This run uses the IHP SG13G2 PDK with a modified .lib file. The gates' delay, capacitance and power values were changed, so the results differ from those of the original IHP SG13G2. The other PDK files (.lef, .gds, wire RC) are unchanged.

--- src/rtl/timer_multi.sv ---
// timer_multi
//   Multi-channel sample-wait timer on the CPU byte bus. Each channel counts
//   down a 16-bit number of sample periods. Every channel owns a fractional-N
//   accumulator, so ticks arrive at an exact average rate of FS per CLK clocks.
//   Channels run one-shot or periodic. A per-channel done flag, gated by ien,
//   feeds a shared irq.
//
// Ports
//   clk    : system clock
//   rst    : synchronous reset, active-high
//   wr     : register write strobe, one cycle
//   adr    : adr[AW-1:2] selects the channel, adr[1:0] selects the register
//            (0 CNTL, 1 CNTH, 2 CTRL, 3 STAT)
//   data   : write data
//   rdata  : read data, combinational from adr (00 for channels >= CH)
//   active : per channel, count != 0
//   irq    : OR over channels of (done & ien)
module timer_multi #(
    parameter int unsigned CLK = 3579545,
    parameter int unsigned FS  = 44100,
    parameter int unsigned CH  = 2,
    parameter int unsigned AW  = $clog2(CH) + 2
) (
    input  logic          clk,
    input  logic          rst,
    input  logic          wr,
    input  logic [AW-1:0] adr,
    input  logic [7:0]    data,
    output logic [7:0]    rdata,
    output logic [CH-1:0] active,
    output logic          irq
);

    localparam int unsigned CW   = (CH > 1) ? $clog2(CH) : 1;
    localparam int unsigned ACCW = $clog2(CLK) + 1;
    localparam logic [ACCW-1:0] FS_W  = ACCW'(FS);
    localparam logic [ACCW-1:0] CLK_W = ACCW'(CLK);

    logic [15:0]     count  [CH];
    logic [15:0]     reload [CH];
    logic [ACCW-1:0] acc    [CH];
    logic [ACCW-1:0] acc_sum[CH];
    logic [CH-1:0]   en;
    logic [CH-1:0]   periodic;
    logic [CH-1:0]   ien;
    logic [CH-1:0]   done;
    logic [CH-1:0]   tick;
    logic [CH-1:0]   wsel;
    logic [CW-1:0]   ch_sel;

    // With a single channel there are no channel address bits at all.
    generate
        if (CH == 1) begin : g_sel_one
            assign ch_sel = '0;
        end else begin : g_sel_multi
            assign ch_sel = adr[AW-1:2];
        end
    endgenerate

    // acc stays below CLK, so acc + FS < 2*CLK fits in ACCW bits without overflow.
    always_comb begin
        for (int unsigned i = 0; i < CH; i++) begin
            active[i]  = (count[i] != '0);
            acc_sum[i] = acc[i] + FS_W;
            tick[i]    = en[i] && (count[i] != '0) && (acc_sum[i] >= CLK_W);
            wsel[i]    = wr && (ch_sel == CW'(i));
        end
    end

    assign irq = |(done & ien);

    // Channel indices >= CH never match, so reads of them return 00.
    always_comb begin
        rdata = '0;
        for (int unsigned i = 0; i < CH; i++) begin
            if (ch_sel == CW'(i)) begin
                case (adr[1:0])
                    2'd0:    rdata = count[i][7:0];
                    2'd1:    rdata = count[i][15:8];
                    2'd2:    rdata = {5'b0, done[i], ien[i], periodic[i]};
                    default: rdata = {7'b0, done[i]};
                endcase
            end
        end
    end

    always_ff @(posedge clk) begin
        if (rst) begin
            for (int unsigned i = 0; i < CH; i++) begin
                count[i]  <= '0;
                reload[i] <= '0;
                acc[i]    <= '0;
            end
            en       <= '0;
            periodic <= '0;
            ien      <= '0;
            done     <= '0;
        end else begin
            for (int unsigned i = 0; i < CH; i++) begin
                if (wsel[i] && adr[1:0] == 2'd2) begin
                    periodic[i] <= data[0];
                    ien[i]      <= data[1];
                end
                // Clear comes first so that a terminal tick in the same cycle,
                // assigned below, leaves done set.
                if (wsel[i] && adr[1:0] == 2'd3 && data[0])
                    done[i] <= 1'b0;

                // Count-register writes replace count/acc outright and drop any
                // tick of this cycle.
                if (wsel[i] && adr[1:0] == 2'd0) begin
                    en[i]           <= 1'b0;
                    count[i][7:0]   <= data;
                    reload[i][7:0]  <= data;
                end else if (wsel[i] && adr[1:0] == 2'd1) begin
                    en[i]           <= 1'b1;
                    acc[i]          <= '0;
                    count[i][15:8]  <= data;
                    reload[i][15:8] <= data;
                end else if (tick[i]) begin
                    acc[i] <= acc_sum[i] - CLK_W;
                    if (count[i] == 16'd1) begin
                        done[i]  <= 1'b1;
                        count[i] <= periodic[i] ? reload[i] : '0;
                    end else begin
                        count[i] <= count[i] - 16'd1;
                    end
                end else if (en[i] && count[i] != '0) begin
                    acc[i] <= acc_sum[i];
                end
            end
        end
    end

endmodule

--- config.mk ---
export PLATFORM = ihp-sg13g2
export DESIGN_NAME = timer_multi
export DESIGN_NICKNAME = d
export VERILOG_FILES = /design/src/rtl/timer_multi.sv
export SDC_FILE = /design/constraint.sdc
export NUM_CORES = 1
export LEC_CHECK = 0
export BUFFER_PORTS_ARGS = -buffer_cell sg13g2_buf_2
export CAP_MARGIN = 25
export CORE_ASPECT_RATIO = 1.25
export CORE_MARGIN = 30
export CORE_UTILIZATION = 60
export CTS_BUF_LIST = sg13g2_buf_2
export DETAILED_ROUTE_END_ITERATION = 7
export HOLD_SLACK_MARGIN = 0.03
export LIB_FILES = /design/modified/sg13g2_stdcell_typ_1p20V_25C.lib
export PLACE_DENSITY = 0.87
export SETUP_SLACK_MARGIN = 0.15
export SLEW_MARGIN = 20
export SYNTH_ARGS = -nofsm -noshare
export SYNTH_HDL_FRONTEND = slang
export SYNTH_SLANG_ARGS = --single-unit
export TNS_END_PERCENT = 10
--- constraint.sdc ---
create_clock -name clk -period 2.1 [get_ports clk]
set_input_delay 0.315 -clock clk [delete_from_list [all_inputs] [get_ports clk]]
set_output_delay 0.315 -clock clk [all_outputs]
set_load 0.1 [all_outputs]
--- ihp-sg13g2_excerpts/config.mk ---
# From ihp-sg13g2/config.mk (excerpt)
# The design's config.mk overrides what is set with ?=.
export DONT_USE_CELLS += \
sg13g2_lgcp_1 \
sg13g2_sighold \
sg13g2_slgcp_1 \
sg13g2_dfrbp_2
export CORE_MARGIN ?= 17.5
export PLACE_DENSITY ?= 0.65
export MIN_ROUTING_LAYER    ?= Metal2
export MAX_ROUTING_LAYER    ?= Metal5
--- ihp-sg13g2_excerpts/tech.lef ---
# From ihp-sg13g2/lef/sg13g2_tech.lef (excerpt)
LAYER Metal1
  TYPE ROUTING ;
  DIRECTION HORIZONTAL ;
  PITCH 0.42 ;
  WIDTH 0.16 ;
END Metal1
LAYER Metal2
  TYPE ROUTING ;
  DIRECTION VERTICAL ;
  PITCH 0.48 ;
  WIDTH 0.20 ;
END Metal2
LAYER Metal3
  TYPE ROUTING ;
  DIRECTION HORIZONTAL ;
  PITCH 0.42 ;
  WIDTH 0.20 ;
END Metal3
LAYER Metal4
  TYPE ROUTING ;
  DIRECTION VERTICAL ;
  PITCH 0.48 ;
  WIDTH 0.20 ;
END Metal4
LAYER Metal5
  TYPE ROUTING ;
  DIRECTION HORIZONTAL ;
  PITCH 0.42 ;
  WIDTH 0.20 ;
END Metal5
# From ihp-sg13g2/lef/sg13g2_stdcell.lef (excerpt)
SITE CoreSite
  CLASS CORE ;
  SIZE 0.48 BY 3.78 ;
END CoreSite
--- ihp-sg13g2_excerpts/setRC.tcl ---
# From ihp-sg13g2/setRC.tcl (excerpt)
# Resistance in kohm and capacitance in pF, per um of wire. Final timing uses extracted values instead.
set_layer_rc -layer Metal2 -resistance 2.53519E-03 -capacitance 1.69121E-04
set_layer_rc -layer Metal3 -resistance 1.54329E-03 -capacitance 1.82832E-04
set_layer_rc -layer Metal4 -resistance 6.31424E-04 -capacitance 1.66454E-04
set_layer_rc -layer Metal5 -resistance 6.84051E-04 -capacitance 8.57431E-05
set_wire_rc -signal -resistance 2.07259E-03 -capacitance 1.73072E-04
set_wire_rc -clock -resistance 2.48603E-03 -capacitance 1.44812E-04
--- ihp-sg13g2_excerpts/modified/cells.lib ---
/* modified .lib: these are not the original PDK's values */
/* Excerpt of the modified library that the flow read. It holds, for a selection of cell families,
   the type with the most instances after synthesis (run 1). It also covers part of the worst setup
   path after layout (run 1). Some of that path's arcs have their delay table, with only the index
   points near the path's slews and loads. Where several tables fit an arc's edges, the slowest sets
   its delay; tables that set no delay on this path are left out. Further tables are examples, with
   their first few index points only. Other cells, attributes and tables are omitted. */
/* /design/modified/sg13g2_stdcell_typ_1p20V_25C.lib (modified) */
library (sg13g2_stdcell_typ_1p20V_25C) {
  delay_model : table_lookup;
  capacitive_load_unit (1,pf);
  leakage_power_unit : "1pW";
  time_unit : "1ns";
  voltage_unit : "1V";
  nom_voltage : 1.2;
  power_lut_template (POWER_7x7ds1) {
    variable_1 : input_transition_time;
    variable_2 : total_output_net_capacitance;
  }
  lu_table_template (TIMING_DELAY_7x7ds1) {
    variable_1 : input_net_transition;
    variable_2 : total_output_net_capacitance;
  }
  power_lut_template (passive_POWER_7x1ds1) {
    variable_1 : input_transition_time;
  }
  cell (sg13g2_a21oi_1) {
    area : 9.072;
    cell_leakage_power : 77.8444;
    pin (Y) {
      direction : "output";
      function : "!((A1*A2)+B1)";
    }
    pin (A1) {
      direction : "input";
      capacitance : 0.00265225;
      rise_capacitance : 0.00262761;
      fall_capacitance : 0.00267689;
    }
    pin (A2) {
      direction : "input";
      capacitance : 0.00268355;
      rise_capacitance : 0.00272432;
      fall_capacitance : 0.00264278;
    }
    pin (B1) {
      direction : "input";
      capacitance : 0.0025329;
      rise_capacitance : 0.00259494;
      fall_capacitance : 0.00247086;
    }
  }
  cell (sg13g2_a22oi_1) {
    area : 10.8486;
    pin (Y) {
      direction : "output";
      function : "!((A1*A2)+(B1*B2))";
      timing () {
        related_pin : "B2";
        timing_sense : negative_unate;
        timing_type : combinational;
        when : "(A1 * !A2)";
        cell_rise (TIMING_DELAY_7x7ds1) {
          index_1 ("0.0186, 0.0966");
          index_2 ("0.001, 0.0234, 0.039, 0.0648");
          values ( \
            "0.0381239, 0.141408, 0.211644, 0.327467", \
            "0.0598403, 0.168989, 0.239497, 0.355648" \
          );
        }
      }
    }
    pin (A1) {
      direction : "input";
      capacitance : 0.00273118;
      rise_capacitance : 0.0027109;
      fall_capacitance : 0.00275145;
    }
    pin (A2) {
      direction : "input";
      capacitance : 0.00272421;
      rise_capacitance : 0.00276941;
      fall_capacitance : 0.00267901;
    }
    pin (B1) {
      direction : "input";
      capacitance : 0.00267333;
      rise_capacitance : 0.00279404;
      fall_capacitance : 0.00255262;
    }
    pin (B2) {
      direction : "input";
      capacitance : 0.00265354;
      rise_capacitance : 0.00270934;
      fall_capacitance : 0.00259776;
    }
  }
  cell (sg13g2_and2_1) {
    area : 9.072;
    cell_leakage_power : 92.1987;
    pin (X) {
      direction : "output";
      function : "(A*B)";
      timing () {
        related_pin : "A";
        timing_sense : positive_unate;
        timing_type : combinational;
        cell_rise (TIMING_DELAY_7x7ds1) {
          index_1 ("0.0966, 0.174");
          index_2 ("0.001, 0.0234");
          values ( \
            "0.0915931, 0.156468", \
            "0.111238, 0.176881" \
          );
        }
      }
    }
    pin (A) {
      direction : "input";
      capacitance : 0.00226288;
      rise_capacitance : 0.00226449;
      fall_capacitance : 0.00226126;
    }
    pin (B) {
      direction : "input";
      capacitance : 0.00225715;
      rise_capacitance : 0.00230465;
      fall_capacitance : 0.00220964;
    }
  }
  cell (sg13g2_buf_1) {
    area : 7.2576;
    cell_leakage_power : 80.5314;
    pin (X) {
      direction : "output";
      function : "A";
    }
    pin (A) {
      direction : "input";
      capacitance : 0.00242183;
      rise_capacitance : 0.00245322;
      fall_capacitance : 0.00239043;
    }
  }
  cell (sg13g2_buf_2) {
    area : 9.072;
    pin (X) {
      direction : "output";
      function : "A";
      timing () {
        related_pin : "A";
        timing_sense : positive_unate;
        timing_type : combinational;
        cell_fall (TIMING_DELAY_7x7ds1) {
          index_1 ("0.0186, 0.0966, 0.174");
          index_2 ("0.001, 0.0468");
          values ( \
            "0.065321, 0.131148", \
            "0.104142, 0.171359", \
            "0.129665, 0.19892" \
          );
        }
      }
    }
    pin (A) {
      direction : "input";
      capacitance : 0.00280261;
      rise_capacitance : 0.00284941;
      fall_capacitance : 0.00275581;
    }
  }
  cell (sg13g2_buf_4) {
    area : 14.5152;
    pin (X) {
      direction : "output";
      function : "A";
      timing () {
        related_pin : "A";
        timing_sense : positive_unate;
        timing_type : combinational;
        cell_fall (TIMING_DELAY_7x7ds1) {
          index_1 ("0.174, 0.3294");
          index_2 ("0.001, 0.0936, 0.156");
          values ( \
            "0.133242, 0.205248, 0.243274", \
            "0.170819, 0.248009, 0.286166" \
          );
        }
      }
    }
    pin (A) {
      direction : "input";
      capacitance : 0.0039613;
      rise_capacitance : 0.00412934;
      fall_capacitance : 0.00379327;
    }
  }
  cell (sg13g2_dfrbpq_1) {
    area : 48.9888;
    cell_leakage_power : 362.466;
    pin (Q) {
      direction : "output";
      function : "IQ";
      timing () {
        related_pin : "CLK";
        timing_sense : non_unate;
        timing_type : rising_edge;
        cell_rise (TIMING_DELAY_7x7ds1) {
          index_1 ("0.0186, 0.0966");
          index_2 ("0.0234, 0.039");
          values ( \
            "0.137365, 0.164221", \
            "0.161015, 0.187943" \
          );
        }
      }
    }
    pin (CLK) {
      direction : "input";
      capacitance : 0.00290816;
      rise_capacitance : 0.00311782;
      fall_capacitance : 0.00266357;
      internal_power () {
        rise_power (passive_POWER_7x1ds1) {
          index_1 ("0.0186, 0.0966, 0.174");
          values ( \
            "0.0146922, 0.0141785, 0.0142136" \
          );
        }
      }
    }
    pin (D) {
      direction : "input";
      capacitance : 0.0014906;
      rise_capacitance : 0.00148001;
      fall_capacitance : 0.00150121;
    }
    pin (RESET_B) {
      direction : "input";
      capacitance : 0.00534099;
      rise_capacitance : 0.00535142;
      fall_capacitance : 0.0053323;
    }
    ff (IQ,IQN) {
      clear : "RESET_B'";
      clocked_on : "CLK";
      next_state : "D";
    }
  }
  cell (sg13g2_inv_1) {
    area : 5.4432;
    cell_leakage_power : 45.3623;
    pin (Y) {
      direction : "output";
      function : "!(A)";
      timing () {
        related_pin : "A";
        timing_sense : negative_unate;
        timing_type : combinational;
        cell_rise (TIMING_DELAY_7x7ds1) {
          index_1 ("0.0186, 0.0966");
          index_2 ("0.001, 0.0234, 0.039");
          values ( \
            "0.0207703, 0.0857459, 0.129418", \
            "0.0402317, 0.128653, 0.174065" \
          );
        }
      }
    }
    pin (A) {
      direction : "input";
      capacitance : 0.00229396;
      rise_capacitance : 0.00233536;
      fall_capacitance : 0.00225257;
    }
  }
  cell (sg13g2_mux2_1) {
    area : 18.144;
    cell_leakage_power : 261.119;
    pin (X) {
      direction : "output";
      function : "(!S*A0)+(S*A1)";
      timing () {
        related_pin : "A0";
        timing_sense : positive_unate;
        timing_type : combinational;
        cell_rise (TIMING_DELAY_7x7ds1) {
          index_1 ("0.0186, 0.0966, 0.174");
          index_2 ("0.001, 0.0234");
          values ( \
            "0.049768, 0.0942547", \
            "0.0721395, 0.116836", \
            "0.0873632, 0.132622" \
          );
        }
      }
    }
    pin (A0) {
      direction : "input";
      capacitance : 0.00214102;
      rise_capacitance : 0.00217372;
      fall_capacitance : 0.00210832;
    }
    pin (A1) {
      direction : "input";
      capacitance : 0.00222115;
      rise_capacitance : 0.00225371;
      fall_capacitance : 0.00218859;
    }
    pin (S) {
      direction : "input";
      capacitance : 0.00388874;
      rise_capacitance : 0.00392437;
      fall_capacitance : 0.0038531;
    }
  }
  cell (sg13g2_nand2_1) {
    area : 7.2576;
    cell_leakage_power : 111.306;
    pin (Y) {
      direction : "output";
      function : "!(A*B)";
      internal_power () {
        related_pin : "B";
        rise_power (POWER_7x7ds1) {
          index_1 ("0.0186, 0.0966, 0.174");
          index_2 ("0.001, 0.0234, 0.039");
          values ( \
            "0.00218669, 0.00235208, 0.00232441", \
            "0.00201568, 0.00219948, 0.00220531", \
            "0.0021461, 0.00213035, 0.00217195" \
          );
        }
      }
    }
    pin (A) {
      direction : "input";
      capacitance : 0.00305909;
      rise_capacitance : 0.0031033;
      fall_capacitance : 0.00301487;
    }
    pin (B) {
      direction : "input";
      capacitance : 0.00315681;
      rise_capacitance : 0.00328179;
      fall_capacitance : 0.00303181;
    }
  }
  cell (sg13g2_nand4_1) {
    area : 10.8864;
    pin (Y) {
      direction : "output";
      function : "!(A*B*C*D)";
      timing () {
        related_pin : "A";
        timing_sense : negative_unate;
        timing_type : combinational;
        cell_fall (TIMING_DELAY_7x7ds1) {
          index_1 ("0.0186, 0.0966, 0.174");
          index_2 ("0.001, 0.0234");
          values ( \
            "0.0337139, 0.139364", \
            "0.0491374, 0.159006", \
            "0.0600048, 0.17862" \
          );
        }
      }
    }
    pin (A) {
      direction : "input";
      capacitance : 0.00304329;
      rise_capacitance : 0.00307662;
      fall_capacitance : 0.00300995;
    }
    pin (B) {
      direction : "input";
      capacitance : 0.00319096;
      rise_capacitance : 0.0032934;
      fall_capacitance : 0.00308851;
    }
    pin (C) {
      direction : "input";
      capacitance : 0.00321081;
      rise_capacitance : 0.00332673;
      fall_capacitance : 0.0030949;
    }
    pin (D) {
      direction : "input";
      capacitance : 0.0031793;
      rise_capacitance : 0.00330855;
      fall_capacitance : 0.00305007;
    }
  }
  cell (sg13g2_nor2_1) {
    area : 7.2576;
    cell_leakage_power : 85.4112;
    pin (Y) {
      direction : "output";
      function : "!(A+B)";
      timing () {
        related_pin : "A";
        timing_sense : negative_unate;
        timing_type : combinational;
        cell_rise (TIMING_DELAY_7x7ds1) {
          index_1 ("0.0186, 0.0966, 0.174");
          index_2 ("0.001, 0.0234, 0.039");
          values ( \
            "0.0335583, 0.138334, 0.210157", \
            "0.0524885, 0.163232, 0.235297", \
            "0.0627744, 0.184957, 0.257941" \
          );
        }
      }
    }
    pin (A) {
      direction : "input";
      capacitance : 0.00237173;
      rise_capacitance : 0.0023495;
      fall_capacitance : 0.00239396;
    }
    pin (B) {
      direction : "input";
      capacitance : 0.00227687;
      rise_capacitance : 0.00233436;
      fall_capacitance : 0.00221937;
    }
  }
  cell (sg13g2_o21ai_1) {
    area : 9.072;
    cell_leakage_power : 134.238;
    pin (Y) {
      direction : "output";
      function : "!((A1+A2)*B1)";
      timing () {
        related_pin : "B1";
        timing_sense : negative_unate;
        timing_type : combinational;
        when : "(!A1 * A2)";
        cell_fall (TIMING_DELAY_7x7ds1) {
          index_1 ("0.0186, 0.0966, 0.174");
          index_2 ("0.0234, 0.039");
          values ( \
            "0.136709, 0.206757", \
            "0.179746, 0.250848", \
            "0.216537, 0.292462" \
          );
        }
      }
      internal_power () {
        related_pin : "B1";
        rise_power (POWER_7x7ds1) {
          index_1 ("0.0186, 0.0966");
          index_2 ("0.001, 0.0234");
          values ( \
            "0.00236481, 0.00308194", \
            "0.00215065, 0.00275236" \
          );
        }
      }
    }
    pin (A1) {
      direction : "input";
      capacitance : 0.00320297;
      rise_capacitance : 0.00329097;
      fall_capacitance : 0.00311497;
    }
    pin (A2) {
      direction : "input";
      capacitance : 0.00317357;
      rise_capacitance : 0.00335116;
      fall_capacitance : 0.00299598;
    }
    pin (B1) {
      direction : "input";
      capacitance : 0.00304915;
      rise_capacitance : 0.00313464;
      fall_capacitance : 0.00296366;
    }
  }
  cell (sg13g2_or2_1) {
    area : 9.072;
    cell_leakage_power : 88.4691;
    pin (X) {
      direction : "output";
      function : "(A+B)";
      timing () {
        related_pin : "A";
        timing_sense : positive_unate;
        timing_type : combinational;
        cell_rise (TIMING_DELAY_7x7ds1) {
          index_1 ("0.0186, 0.0966, 0.174");
          index_2 ("0.001, 0.0234, 0.039");
          values ( \
            "0.0496027, 0.10766, 0.145881", \
            "0.0823068, 0.140825, 0.179092", \
            "0.103397, 0.16268, 0.200912" \
          );
        }
      }
    }
    pin (A) {
      direction : "input";
      capacitance : 0.00187625;
      rise_capacitance : 0.00186907;
      fall_capacitance : 0.00188342;
    }
    pin (B) {
      direction : "input";
      capacitance : 0.00174581;
      rise_capacitance : 0.00178521;
      fall_capacitance : 0.00170641;
    }
  }
  cell (sg13g2_tiehi) {
    area : 7.2576;
    cell_leakage_power : 74.3246;
    pin (L_HI) {
      direction : "output";
      function : "1";
    }
  }
  cell (sg13g2_xor2_1) {
    area : 14.5152;
    cell_leakage_power : 266.136;
    pin (X) {
      direction : "output";
      function : "(A^B)";
      timing () {
        related_pin : "A";
        timing_sense : non_unate;
        timing_type : combinational;
        cell_rise (TIMING_DELAY_7x7ds1) {
          index_1 ("0.0186, 0.0966, 0.174");
          index_2 ("0.001, 0.0234, 0.039");
          values ( \
            "0.0510918, 0.16588, 0.244499", \
            "0.0759855, 0.194677, 0.273551", \
            "0.0912195, 0.218918, 0.298453" \
          );
        }
      }
    }
    pin (A) {
      direction : "input";
      capacitance : 0.00499838;
      rise_capacitance : 0.00505788;
      fall_capacitance : 0.00493889;
    }
    pin (B) {
      direction : "input";
      capacitance : 0.00446798;
      rise_capacitance : 0.00453859;
      fall_capacitance : 0.00439737;
    }
  }
}
Results with the modified .lib:
After elaboration in Yosys (flattened, before gate mapping)
Memories as Yosys holds them, arrays and structs flattened.
Index checks and enable logic that the tools add are counted.

operators by class
  add/subtract/negate cells = 6
  $lt $le $gt $ge = 2
  eq/ne operators = 5
  muxes and demuxes = 99
  bitwise gates (word level) = 24
  reductions and logical operators = 22

operators by type and width
  kind                                                                                   count
  23-bit 2-to-1 mux                                                                      6
  8-bit 2-to-1 mux                                                                       17
  1-bit 2-to-1 mux                                                                       72
  8-bit one-hot mux with 3 select lines                                                  2
  23-bit by 16-bit adder with 23-bit output, second input constant                       2
  23-bit by 22-bit greater-or-equal comparator with 1-bit output, second input constant  2
  23-bit by 22-bit subtractor with 23-bit output, second input constant                  2
  16-bit by 1-bit equality test with 1-bit output, second input constant                 2
  16-bit 2-to-1 mux                                                                      2
  16-bit nonzero test                                                                    2
  16-bit by 1-bit subtractor with 16-bit output, second input constant                   2
  1-bit bitwise OR                                                                       22
  1-bit logical AND                                                                      16
  2-bit OR reduction                                                                     3
  2-bit equality test, second input constant                                             2
  2-bit AND                                                                              1
  2-bit by 1-bit equality test with 1-bit output, second input constant                  1
  2-bit zero test                                                                        1
  1-bit inverter                                                                         1

storage, ports and cells
  register bits = 8
  RAM bits = 110
  input bits = 14
  output and inout bits = 11
  memories kept = 3

memories
  name    words  width  rd ports  clocked after memory_dff  wr ports  line  RTL
  acc     2      23     2         0                         2         41    logic [ACCW-1:0] acc [CH];
  count   2      16     2         0                         2         39    logic [15:0] count [CH];
  reload  2      16     2         0                         2         40    logic [15:0] reload [CH];

Logic depth before layout (Yosys ltp)
Gate-level depths: netlist (run 1).

  word-level depth = 10
  depth in mapped cells = 16
  mapped depth without buffers = 9

Worst setup path before layout (run 1)
No wires, ideal clock.

  path type = register to register
  start = memory acc[0][4] (netlist name)
  end = memory count[0][9]
  arrival = 1.548 ns
  required time = 2.022 ns
  setup slack = 0.474 ns
  stages on the path, launching flop included = 17
  buffers on the path = 7
  path through = dfrbpq_1 buf_8 nand4_1 a22oi_1 buf_4 o21ai_1 buf_4 or3_1 a221oi_1 buf_4 o21ai_1 buf_4 and2_1 buf_8 buf_16 o21ai_1 o21ai_1

RTL lines
  element      line
  from (decl)  41
  to (decl)    39

Use of the excerpt's cells after synthesis (run 1)
instances and area
  cell type                      count  area (um^2)
  nand2_1                        137    994.3
  o21ai_1                        136    1,233.8
  dfrbpq_1                       118    5,780.7
  buf_1                          75     544.3
  a21oi_1                        67     607.8
  nor2_1                         53     384.7
  inv_1                          46     250.4
  a22oi_1                        39     423.1
  mux2_1                         29     526.2
  and2_1                         24     217.7
  nand4_1                        17     185.1
  or2_1                          16     145.2
  buf_2                          14     127.0
  xor2_1                         13     188.7
  buf_4                          8      116.1
  tiehi                          1      7.3
  types not in the excerpt (18)  235    2,835.9
  all cells                      1,028  14,568.2

Cell delays on the worst setup path of the routed design (run 1)
Extracted parasitics: loads include the wires, and delays are computed at the effective capacitance, not at the whole load.

launch
  path type = register to register
  launch clock arrival = 0.4517 ns

arcs
  cell type  arc     edges       input wire delay (ns)  input transition (ns)  load capacitance (pF)  arc delay (ns)  output arrival (ns)
  dfrbpq_1   CLK->Q  rise->rise  0.0000                 0.0539                 0.0336                 0.1655          0.6171
  nand4_1    A->Y    rise->fall  0.0002                 0.0877                 0.0115                 0.0988          0.7162
  a22oi_1    A2->Y   fall->rise  0.0001                 0.0951                 0.0230                 0.1735          0.8898
  o21ai_1    A2->Y   rise->fall  0.0007                 0.1731                 0.0124                 0.1494          1.0398
  buf_1      A->X    fall->fall  0.0001                 0.1058                 0.0050                 0.1047          1.1447
  o21ai_1    A1->Y   fall->rise  0.0001                 0.0297                 0.0127                 0.1668          1.3116
  and2_1     A->X    rise->rise  0.0002                 0.1691                 0.0103                 0.1371          1.4489
  o21ai_1    B1->Y   rise->fall  0.0001                 0.0527                 0.0287                 0.1791          1.6281
  buf_4      A->X    fall->fall  0.0003                 0.1950                 0.0284                 0.1596          1.7880
  buf_2      A->X    fall->fall  0.0008                 0.0442                 0.0201                 0.1054          1.8942
  a22oi_1    B2->Y   fall->rise  0.0006                 0.0461                 0.0263                 0.1638          2.0586
  a21o_1     A2->X   rise->rise  0.0003                 0.1932                 0.0041                 0.1223          2.1811
  nand3_1    C->Y    rise->fall  0.0000                 0.0272                 0.0031                 0.0429          2.2241

at the end point
  arrival = 2.2241 ns
  required time = 2.4837 ns
  setup slack = 0.2596 ns

Results with the modified .lib:
==> flow_metrics.env, run 1 <==
export IMPL_final_core_util_pct=65.8
export IMPL_drv_fanout=1
export IMPL_p_leak_nw=666
export IMPL_hp_start="data[7]"
export IMPL_track_usage_pct=8.23
export IMPL_viasPerCell=6.52
export IMPL_htree_levels=5
export IMPL_slowest_stage="o21ai_1"
export IMPL_holdCritPathClass="primary input to flip-flop"
export IMPL_ir_drop_uv=5880
export IMPL_final_layout_size_suffix_gt1_share_pct=8.13
export IMPL_hpwl_mm=21.6
export IMPL_nFillCells=1244
export IMPL_outcome="finished with violations"
export IMPL_nNetsFinal=1212
export IMPL_syn_area_per_cell_um2=14.2
export IMPL_die_w_um=199
export IMPL_worstSetupStartpointType="flip-flop"
export IMPL_syn_inst=1028
export IMPL_clock_path_buffers=3
export IMPL_seq_area_um2=5780
export IMPL_initial_utilization_pct=60.4
export IMPL_failed_checks="max-fanout violations"
export IMPL_wl_metal4_mm=2.53
export IMPL_cp_max_fo=8
export IMPL_cpMostUsedCell="o21ai_1"
export IMPL_row_count=46
export IMPL_min_period_over_period_pct=87.6
export IMPL_yosys_cell_types_count=34
export IMPL_dr_pass1_iters=5
export IMPL_layout_commonest_cell="nand2_1"
export IMPL_yosys_top_cells_area="dfrbpq_1, o21ai_1, nand2_1, a21oi_1, buf_1"
export IMPL_synth_top_cell_area_share_pct=39.7
export IMPL_worstMarginPinSlew_ns=0.439
export IMPL_reg2regPathDepth=12
export IMPL_drc=0
export IMPL_dr_first_iter_drc_count=724
export IMPL_tritoncts="done"
export IMPL_cellPowerDensity_nw_per_um2=399
export IMPL_portBuffers=24
export IMPL_finalSetupTns_ns=0
export IMPL_required_ns=2.48
export IMPL_cp_top_family="compound AO/OA/AOI/OAI gates"
export IMPL_finalSetupViolCount=0
export IMPL_yosysWarningCount=1
export IMPL_drt_metal2_wl_mm=15.3
export IMPL_maxSlewViolCount=0
export IMPL_cts_clk_slew_worst_paths_ns=0.06
export IMPL_grt_pass1_wl_mm=46.1
export IMPL_clkLatencyLatePin_ns=0.47
export IMPL_num_tap_cells=0
export IMPL_end_kind="flip-flop"
export IMPL_wl_per_cell_um=24.0
export IMPL_maxCapViolations=0
export IMPL_grt_pass1_vias=7256
export IMPL_cts_made_buffers=49
export IMPL_hold_path_depth=3
export IMPL_ys_seq_area_share_pct=39.7
export IMPL_cp_depth=12
export IMPL_vias=7861
export IMPL_startpoint="acc[0][4]$_SDFFCE_PN0P_"
export IMPL_r2r_slack_ns=0.26
export IMPL_mostFrequentLayoutCells="nand2_1, o21ai_1, tiehi"
export IMPL_max_slew_margin_pct=82.5
export IMPL_grt_overflow=0
export IMPL_max_stage_delay_ns=0.18
export IMPL_r2r_end="acc[0][12]$_SDFFCE_PN0P_"
export IMPL_cts_root_buf="buf_2"
export IMPL_criticalPathCategory="flip-flop to flip-flop"
export IMPL_antenna_left=0
export IMPL_rsz0062_at_grt="no"
export IMPL_wirelength_mm=28.9
export IMPL_diodes=0
export IMPL_cts_sink_count=118
export IMPL_design_die_area_um2=46700
export IMPL_io_pins=25
export IMPL_placed_area_um2=15200
export IMPL_finalCriticalPeriod_ns=1.84
export IMPL_critPathBufInv=3
export IMPL_r2r_start="acc[0][4]$_SDFFCE_PN0P_"
export IMPL_ys_ff_latch=118
export IMPL_crit_chain="nand4_1 -> a22oi_1 -> o21ai_1 -> buf_1 -> o21ai_1 -> and2_1 -> o21ai_1 -> buf_4 -> buf_2 -> a22oi_1 -> a21o_1 -> nand3_1"
export IMPL_fmax_mhz=543
export IMPL_finish_instance_area_um2=15900
export IMPL_gp_congestion=0.488
export IMPL_core_area_um2=24100
export IMPL_hold_path_endpoint="count[1][7]$_DFFE_PP_"
export IMPL_yosysTopAreaCell="dfrbpq_1"
export IMPL_dr_wl_metal3_mm=11.1
export IMPL_grt_max_degree=17
export IMPL_multiInputGateArea_um2=7590
export IMPL_fin_skew_ns=0.0248
export IMPL_syn_area_um2=14600
export IMPL_die_h_um=234
export IMPL_area_delta_synth_final_pct=8.98
export IMPL_antenna_found_initial=0
export IMPL_hold_viol=0
export IMPL_arrival_ns=2.22
[synthesized netlist by cell type]
library cell and number:
nand2_1 137, o21ai_1 136, dfrbpq_1 118, buf_1 75, a21oi_1 67, nor2_1 53
inv_1 46, nand3_1 42, a22oi_1 39, a21o_1 34, nor3_1 32, mux2_1 29
nand2b_1 25, and2_1 24, nor2b_1 24, nand4_1 17, or2_1 16, buf_2 14
xor2_1 13, nand3b_1 11, nor4_1 11, xnor2_1 11, a221oi_1 10, buf_4 8
mux4_1 7, and3_1 6, or3_1 6, buf_8 5, or4_1 5, and4_1 3
a21oi_2 1, buf_16 1, nor2_2 1, tiehi 1
[tightest hold or removal path, cell delays in order]
cell     delay [ns]
buf_2          0.14
nand2_1        0.03
nand2_1        0.02
[state kept, by name (all words and copies together), names as in the netlist]
| name | count |
|---|---|
| ien | 2 |
| done | 2 |
| periodic | 2 |
| en | 2 |
| acc | 46 |
| reload | 32 |
| count | 32 |
[logic make-up after synthesis]
logic type | count (synthesis) | share of synthesized area (%)
multiplexers | 36 | 5.44
AND/OR/NAND/NOR | 413 | 24.6
other | 1 | 0.0498
XOR/XNOR | 24 | 2.39
flip-flops | 118 | 39.7
AO/OA/AOI/OAI | 287 | 19.6
buffers and inverters | 149 | 8.24
[what timing repair did]
action | CTS | global route
endpoints found under the hold margin | 3 | 2
endpoints found under the setup margin | 0 | 31
resized for setup | 0 | 8
setup buffers | 0 | 10
hold buffers | 2 | 2
[per-stage QoR]
step | hold WS, ns | instances | worst slack [ns] | total power [mW]
after detailed placement | 0.179 | 1133 | 0.194 | 4.91
after global routing | 0.0339 | 1206 | 0.136 | 6.52
final | 0.0879 | 1206 | 0.260 | 6.34
after global placement | 0.168 | 1133 | 0.303 | 4.89
after CTS | 0.0434 | 1194 | 0.163 | 6.33
after floorplan | 0.165 | 1145 | 0.474 | 4.78
[layout make-up]
class	count	share of cell area, %
clock buffer	59	3.37
inverter	46	1.58
multi-input combinational	760	47.8
sequential	118	36.4
tie	118	5.39
timing repair buffer	105	5.45
[worst max path at each step]
stage	slack (ns)	end
2_1_floorplan	0.47	count[0][9]$_SDFFCE_PN0P_
3_3_place_gp	0.30	count[0][13]$_SDFFCE_PN0P_
3_5_place_dp	0.19	count[0][13]$_SDFFCE_PN0P_
4_1_cts	0.16	count[0][13]$_SDFFCE_PN0P_
5_1_grt	0.14	acc[0][6]$_SDFFCE_PN0P_
6_report	0.26	acc[0][12]$_SDFFCE_PN0P_
[power by group]
group / switching (mW) / internal, mW / total (mW)
clock: 0.612 / 0.853 / 1.47
sequential: 0.0801 / 4.20 / 4.28
combinational: 0.331 / 0.260 / 0.591
total: 1.02 / 5.31 / 6.34
[metal layers]
| metal | up-vias | track usage (%) | part of all wire, % |
|---|---|---|---|
| Metal2 | 3554 | 22.5 | 53 |
| Metal3 | 429 | 11.3 | 38 |
| Metal5 | - | 0 | 0 |
| Metal1 | 3878 | - | - |
| Metal4 | 0 | 0.386 | 8.7 |
(Power assumes the default switching activity.)
==> run 2, diff against run 1 <==
- CELL_PAD_IN_SITES_DETAIL_PLACEMENT: default -> 0
- CELL_PAD_IN_SITES_GLOBAL_PLACEMENT: default -> 1
- CORE_UTILIZATION: 60 -> 51
- PLACE_DENSITY: 0.87 -> 0.92
Results with the modified .lib:
==> run 2 against run 1 <==
Effect of this change:
- the run still ends with max-fanout violations unresolved
- flip-flop and latch count stayed put
- critical path depth is 2 lower
- sequential power hardly changed
- via count is 4.8% lower
- combinational power is 0.8% higher
- clock skew is 0.0029 ns higher
- critical endpoint is now acc[0][11]$_SDFFCE_PN0P_
- sequential share of layout area hardly changed
- non-clock buffer count stayed put
- setup slack worse by 0.029 ns
- power is 0.53% higher
==> flow_metrics.env, run 2 (synthesized netlist as in run 1, its figures left out) <==
export IMPL_maxSlewViolCount=0
export IMPL_cp_max_fo=8
export IMPL_worstSetupStartpointType="flip-flop"
export IMPL_final_core_util_pct=56.9
export IMPL_wl_per_cell_um=23.8
export IMPL_clkLatencyLatePin_ns=0.48
export IMPL_htree_levels=5
export IMPL_fmax_mhz=535
export IMPL_track_usage_pct=7.17
export IMPL_regMostFlops="acc"
export IMPL_drc=0
export IMPL_outcome="finished with violations"
export IMPL_required_ns=2.50
export IMPL_hold_viol=0
export IMPL_final_layout_size_suffix_gt1_share_pct=7.38
export IMPL_arrival_ns=2.27
export IMPL_final_cells=1206
export IMPL_layout_commonest_cell="nand2_1"
export IMPL_dr_wl_metal3_mm=11.6
export IMPL_p_leak_nw=942
export IMPL_worstMarginPinSlew_ns=0.411
export IMPL_max_slew_margin_pct=83.6
export IMPL_core_area_um2=27900
export IMPL_row_count=49
export IMPL_maxCapViolations=0
export IMPL_multiInputGateArea_um2=7580
export IMPL_cts_sink_count=118
export IMPL_tritoncts="done"
export IMPL_finalCriticalPeriod_ns=1.87
export IMPL_power_total_mw=6.37
export IMPL_fin_skew_ns=0.0277
export IMPL_vias=7484
export IMPL_ir_drop_uv=6180
export IMPL_wirelength_mm=28.7
export IMPL_wl_metal4_mm=1.48
export IMPL_end_kind="flip-flop"
export IMPL_portBuffers=24
export IMPL_design_die_area_um2=52600
export IMPL_grt_max_degree=17
export IMPL_diodes=0
export IMPL_cellPowerDensity_nw_per_um2=401
export IMPL_die_h_um=249
export IMPL_criticalPathCategory="flip-flop to flip-flop"
export IMPL_finish_instance_area_um2=15900
export IMPL_dr_first_iter_drc_count=459
export IMPL_cts_made_buffers=49
export IMPL_nNetsFinal=1212
export IMPL_area_delta_synth_final_pct=9.05
export IMPL_rsz0062_at_grt="yes"
export IMPL_holdWs_ns=0.0898
export IMPL_grt_overflow=0
export IMPL_seq_area_um2=5780
export IMPL_finalSetupViolCount=0
export IMPL_setup_ws_ns=0.230
export IMPL_antenna_found_initial=0
export IMPL_cts_root_buf="buf_2"
export IMPL_io_pins=25
export IMPL_dp_slack_ns=0.237
export IMPL_viasPerCell=6.21
export IMPL_min_period_over_period_pct=89.0
export IMPL_mostFrequentLayoutCells="nand2_1, o21ai_1, dfrbpq_1, tiehi, buf_2"
export IMPL_largest_reg_flops=46
export IMPL_clock_path_buffers=3
export IMPL_place_inst=1139
export IMPL_gp_congestion=0.467
export IMPL_hpwl_mm=21.3
export IMPL_antenna_left=0
export IMPL_grt_pass1_wl_mm=45.2
export IMPL_failed_checks="max-fanout violations"
export IMPL_dr_pass1_iters=4
export IMPL_drv_fanout=1
export IMPL_nFillCells=1648
export IMPL_postCtsSetupRepairBufs=0
export IMPL_cts_clk_slew_worst_paths_ns=0.07
export IMPL_initial_utilization_pct=52.2
export IMPL_holdCritPathClass="primary input to flip-flop"
export IMPL_drt_metal2_wl_mm=15.6
export IMPL_reg_largest_list="acc x46, count x32, reload x32"
export IMPL_num_tap_cells=0
export IMPL_finalSetupTns_ns=0
export IMPL_grt_pass1_vias=7159
export IMPL_die_w_um=211
export IMPL_placed_area_um2=15200
## run 2: cell type report
type                            instances  area share, %
Timing Repair Buffer                  105           5.57
Inverter                               46           1.58
Clock buffer                           59           3.37
Multi-Input combinational cell        760           47.7
Tie cell                              118           5.39
Sequential cell                       118           36.4
## run 2: critical path: stages, from the launching register on
cell and delay, ns:
dfrbpq_1 0.16, nand4_1 0.12, a22oi_1 0.21, o21ai_1 0.23, or3_1 0.15, a221oi_1 0.16, buf_1 0.18, o21ai_1 0.22
a22oi_1 0.20, a21o_1 0.12, nand3_1 0.04
## run 2: path summary, 6_finish.rpt
check / startpoint / to / slack (ns) / cells past startpoint
worst max-delay path: acc[0][4]$_SDFFCE_PN0P_ / acc[0][11]$_SDFFCE_PN0P_ / 0.23 / 10
worst min-delay path: adr[0] / acc[1][0]$_SDFFCE_PN0P_ / 0.09 / 4
worst max register to register: acc[0][4]$_SDFFCE_PN0P_ / acc[0][11]$_SDFFCE_PN0P_ / 0.23 / 10
worst min register to register: reload[0][9]$_DFFE_PP_ / reload[0][9]$_DFFE_PP_ / 0.19 / 2
## run 2: where the power goes
group / internal, mW / switching, mW
clock network: 0.854 / 0.646
logic: 0.266 / 0.330
registers: 4.20 / 0.0757
## run 2: metal layers
metal	up-vias	part of all wire, %	track usage [%]
Metal5	-	0	0
Metal4	2	5.1	0.242
Metal3	232	41	10.4
Metal2	3379	54	19.1
Metal1	3871	-	-
## run 2: timing repair
action                     4_1_cts  5_1_grt
setup endpoints to repair        0       28
hold buffers                     3        5
resized for setup                0        3
hold endpoints to repair         5        9
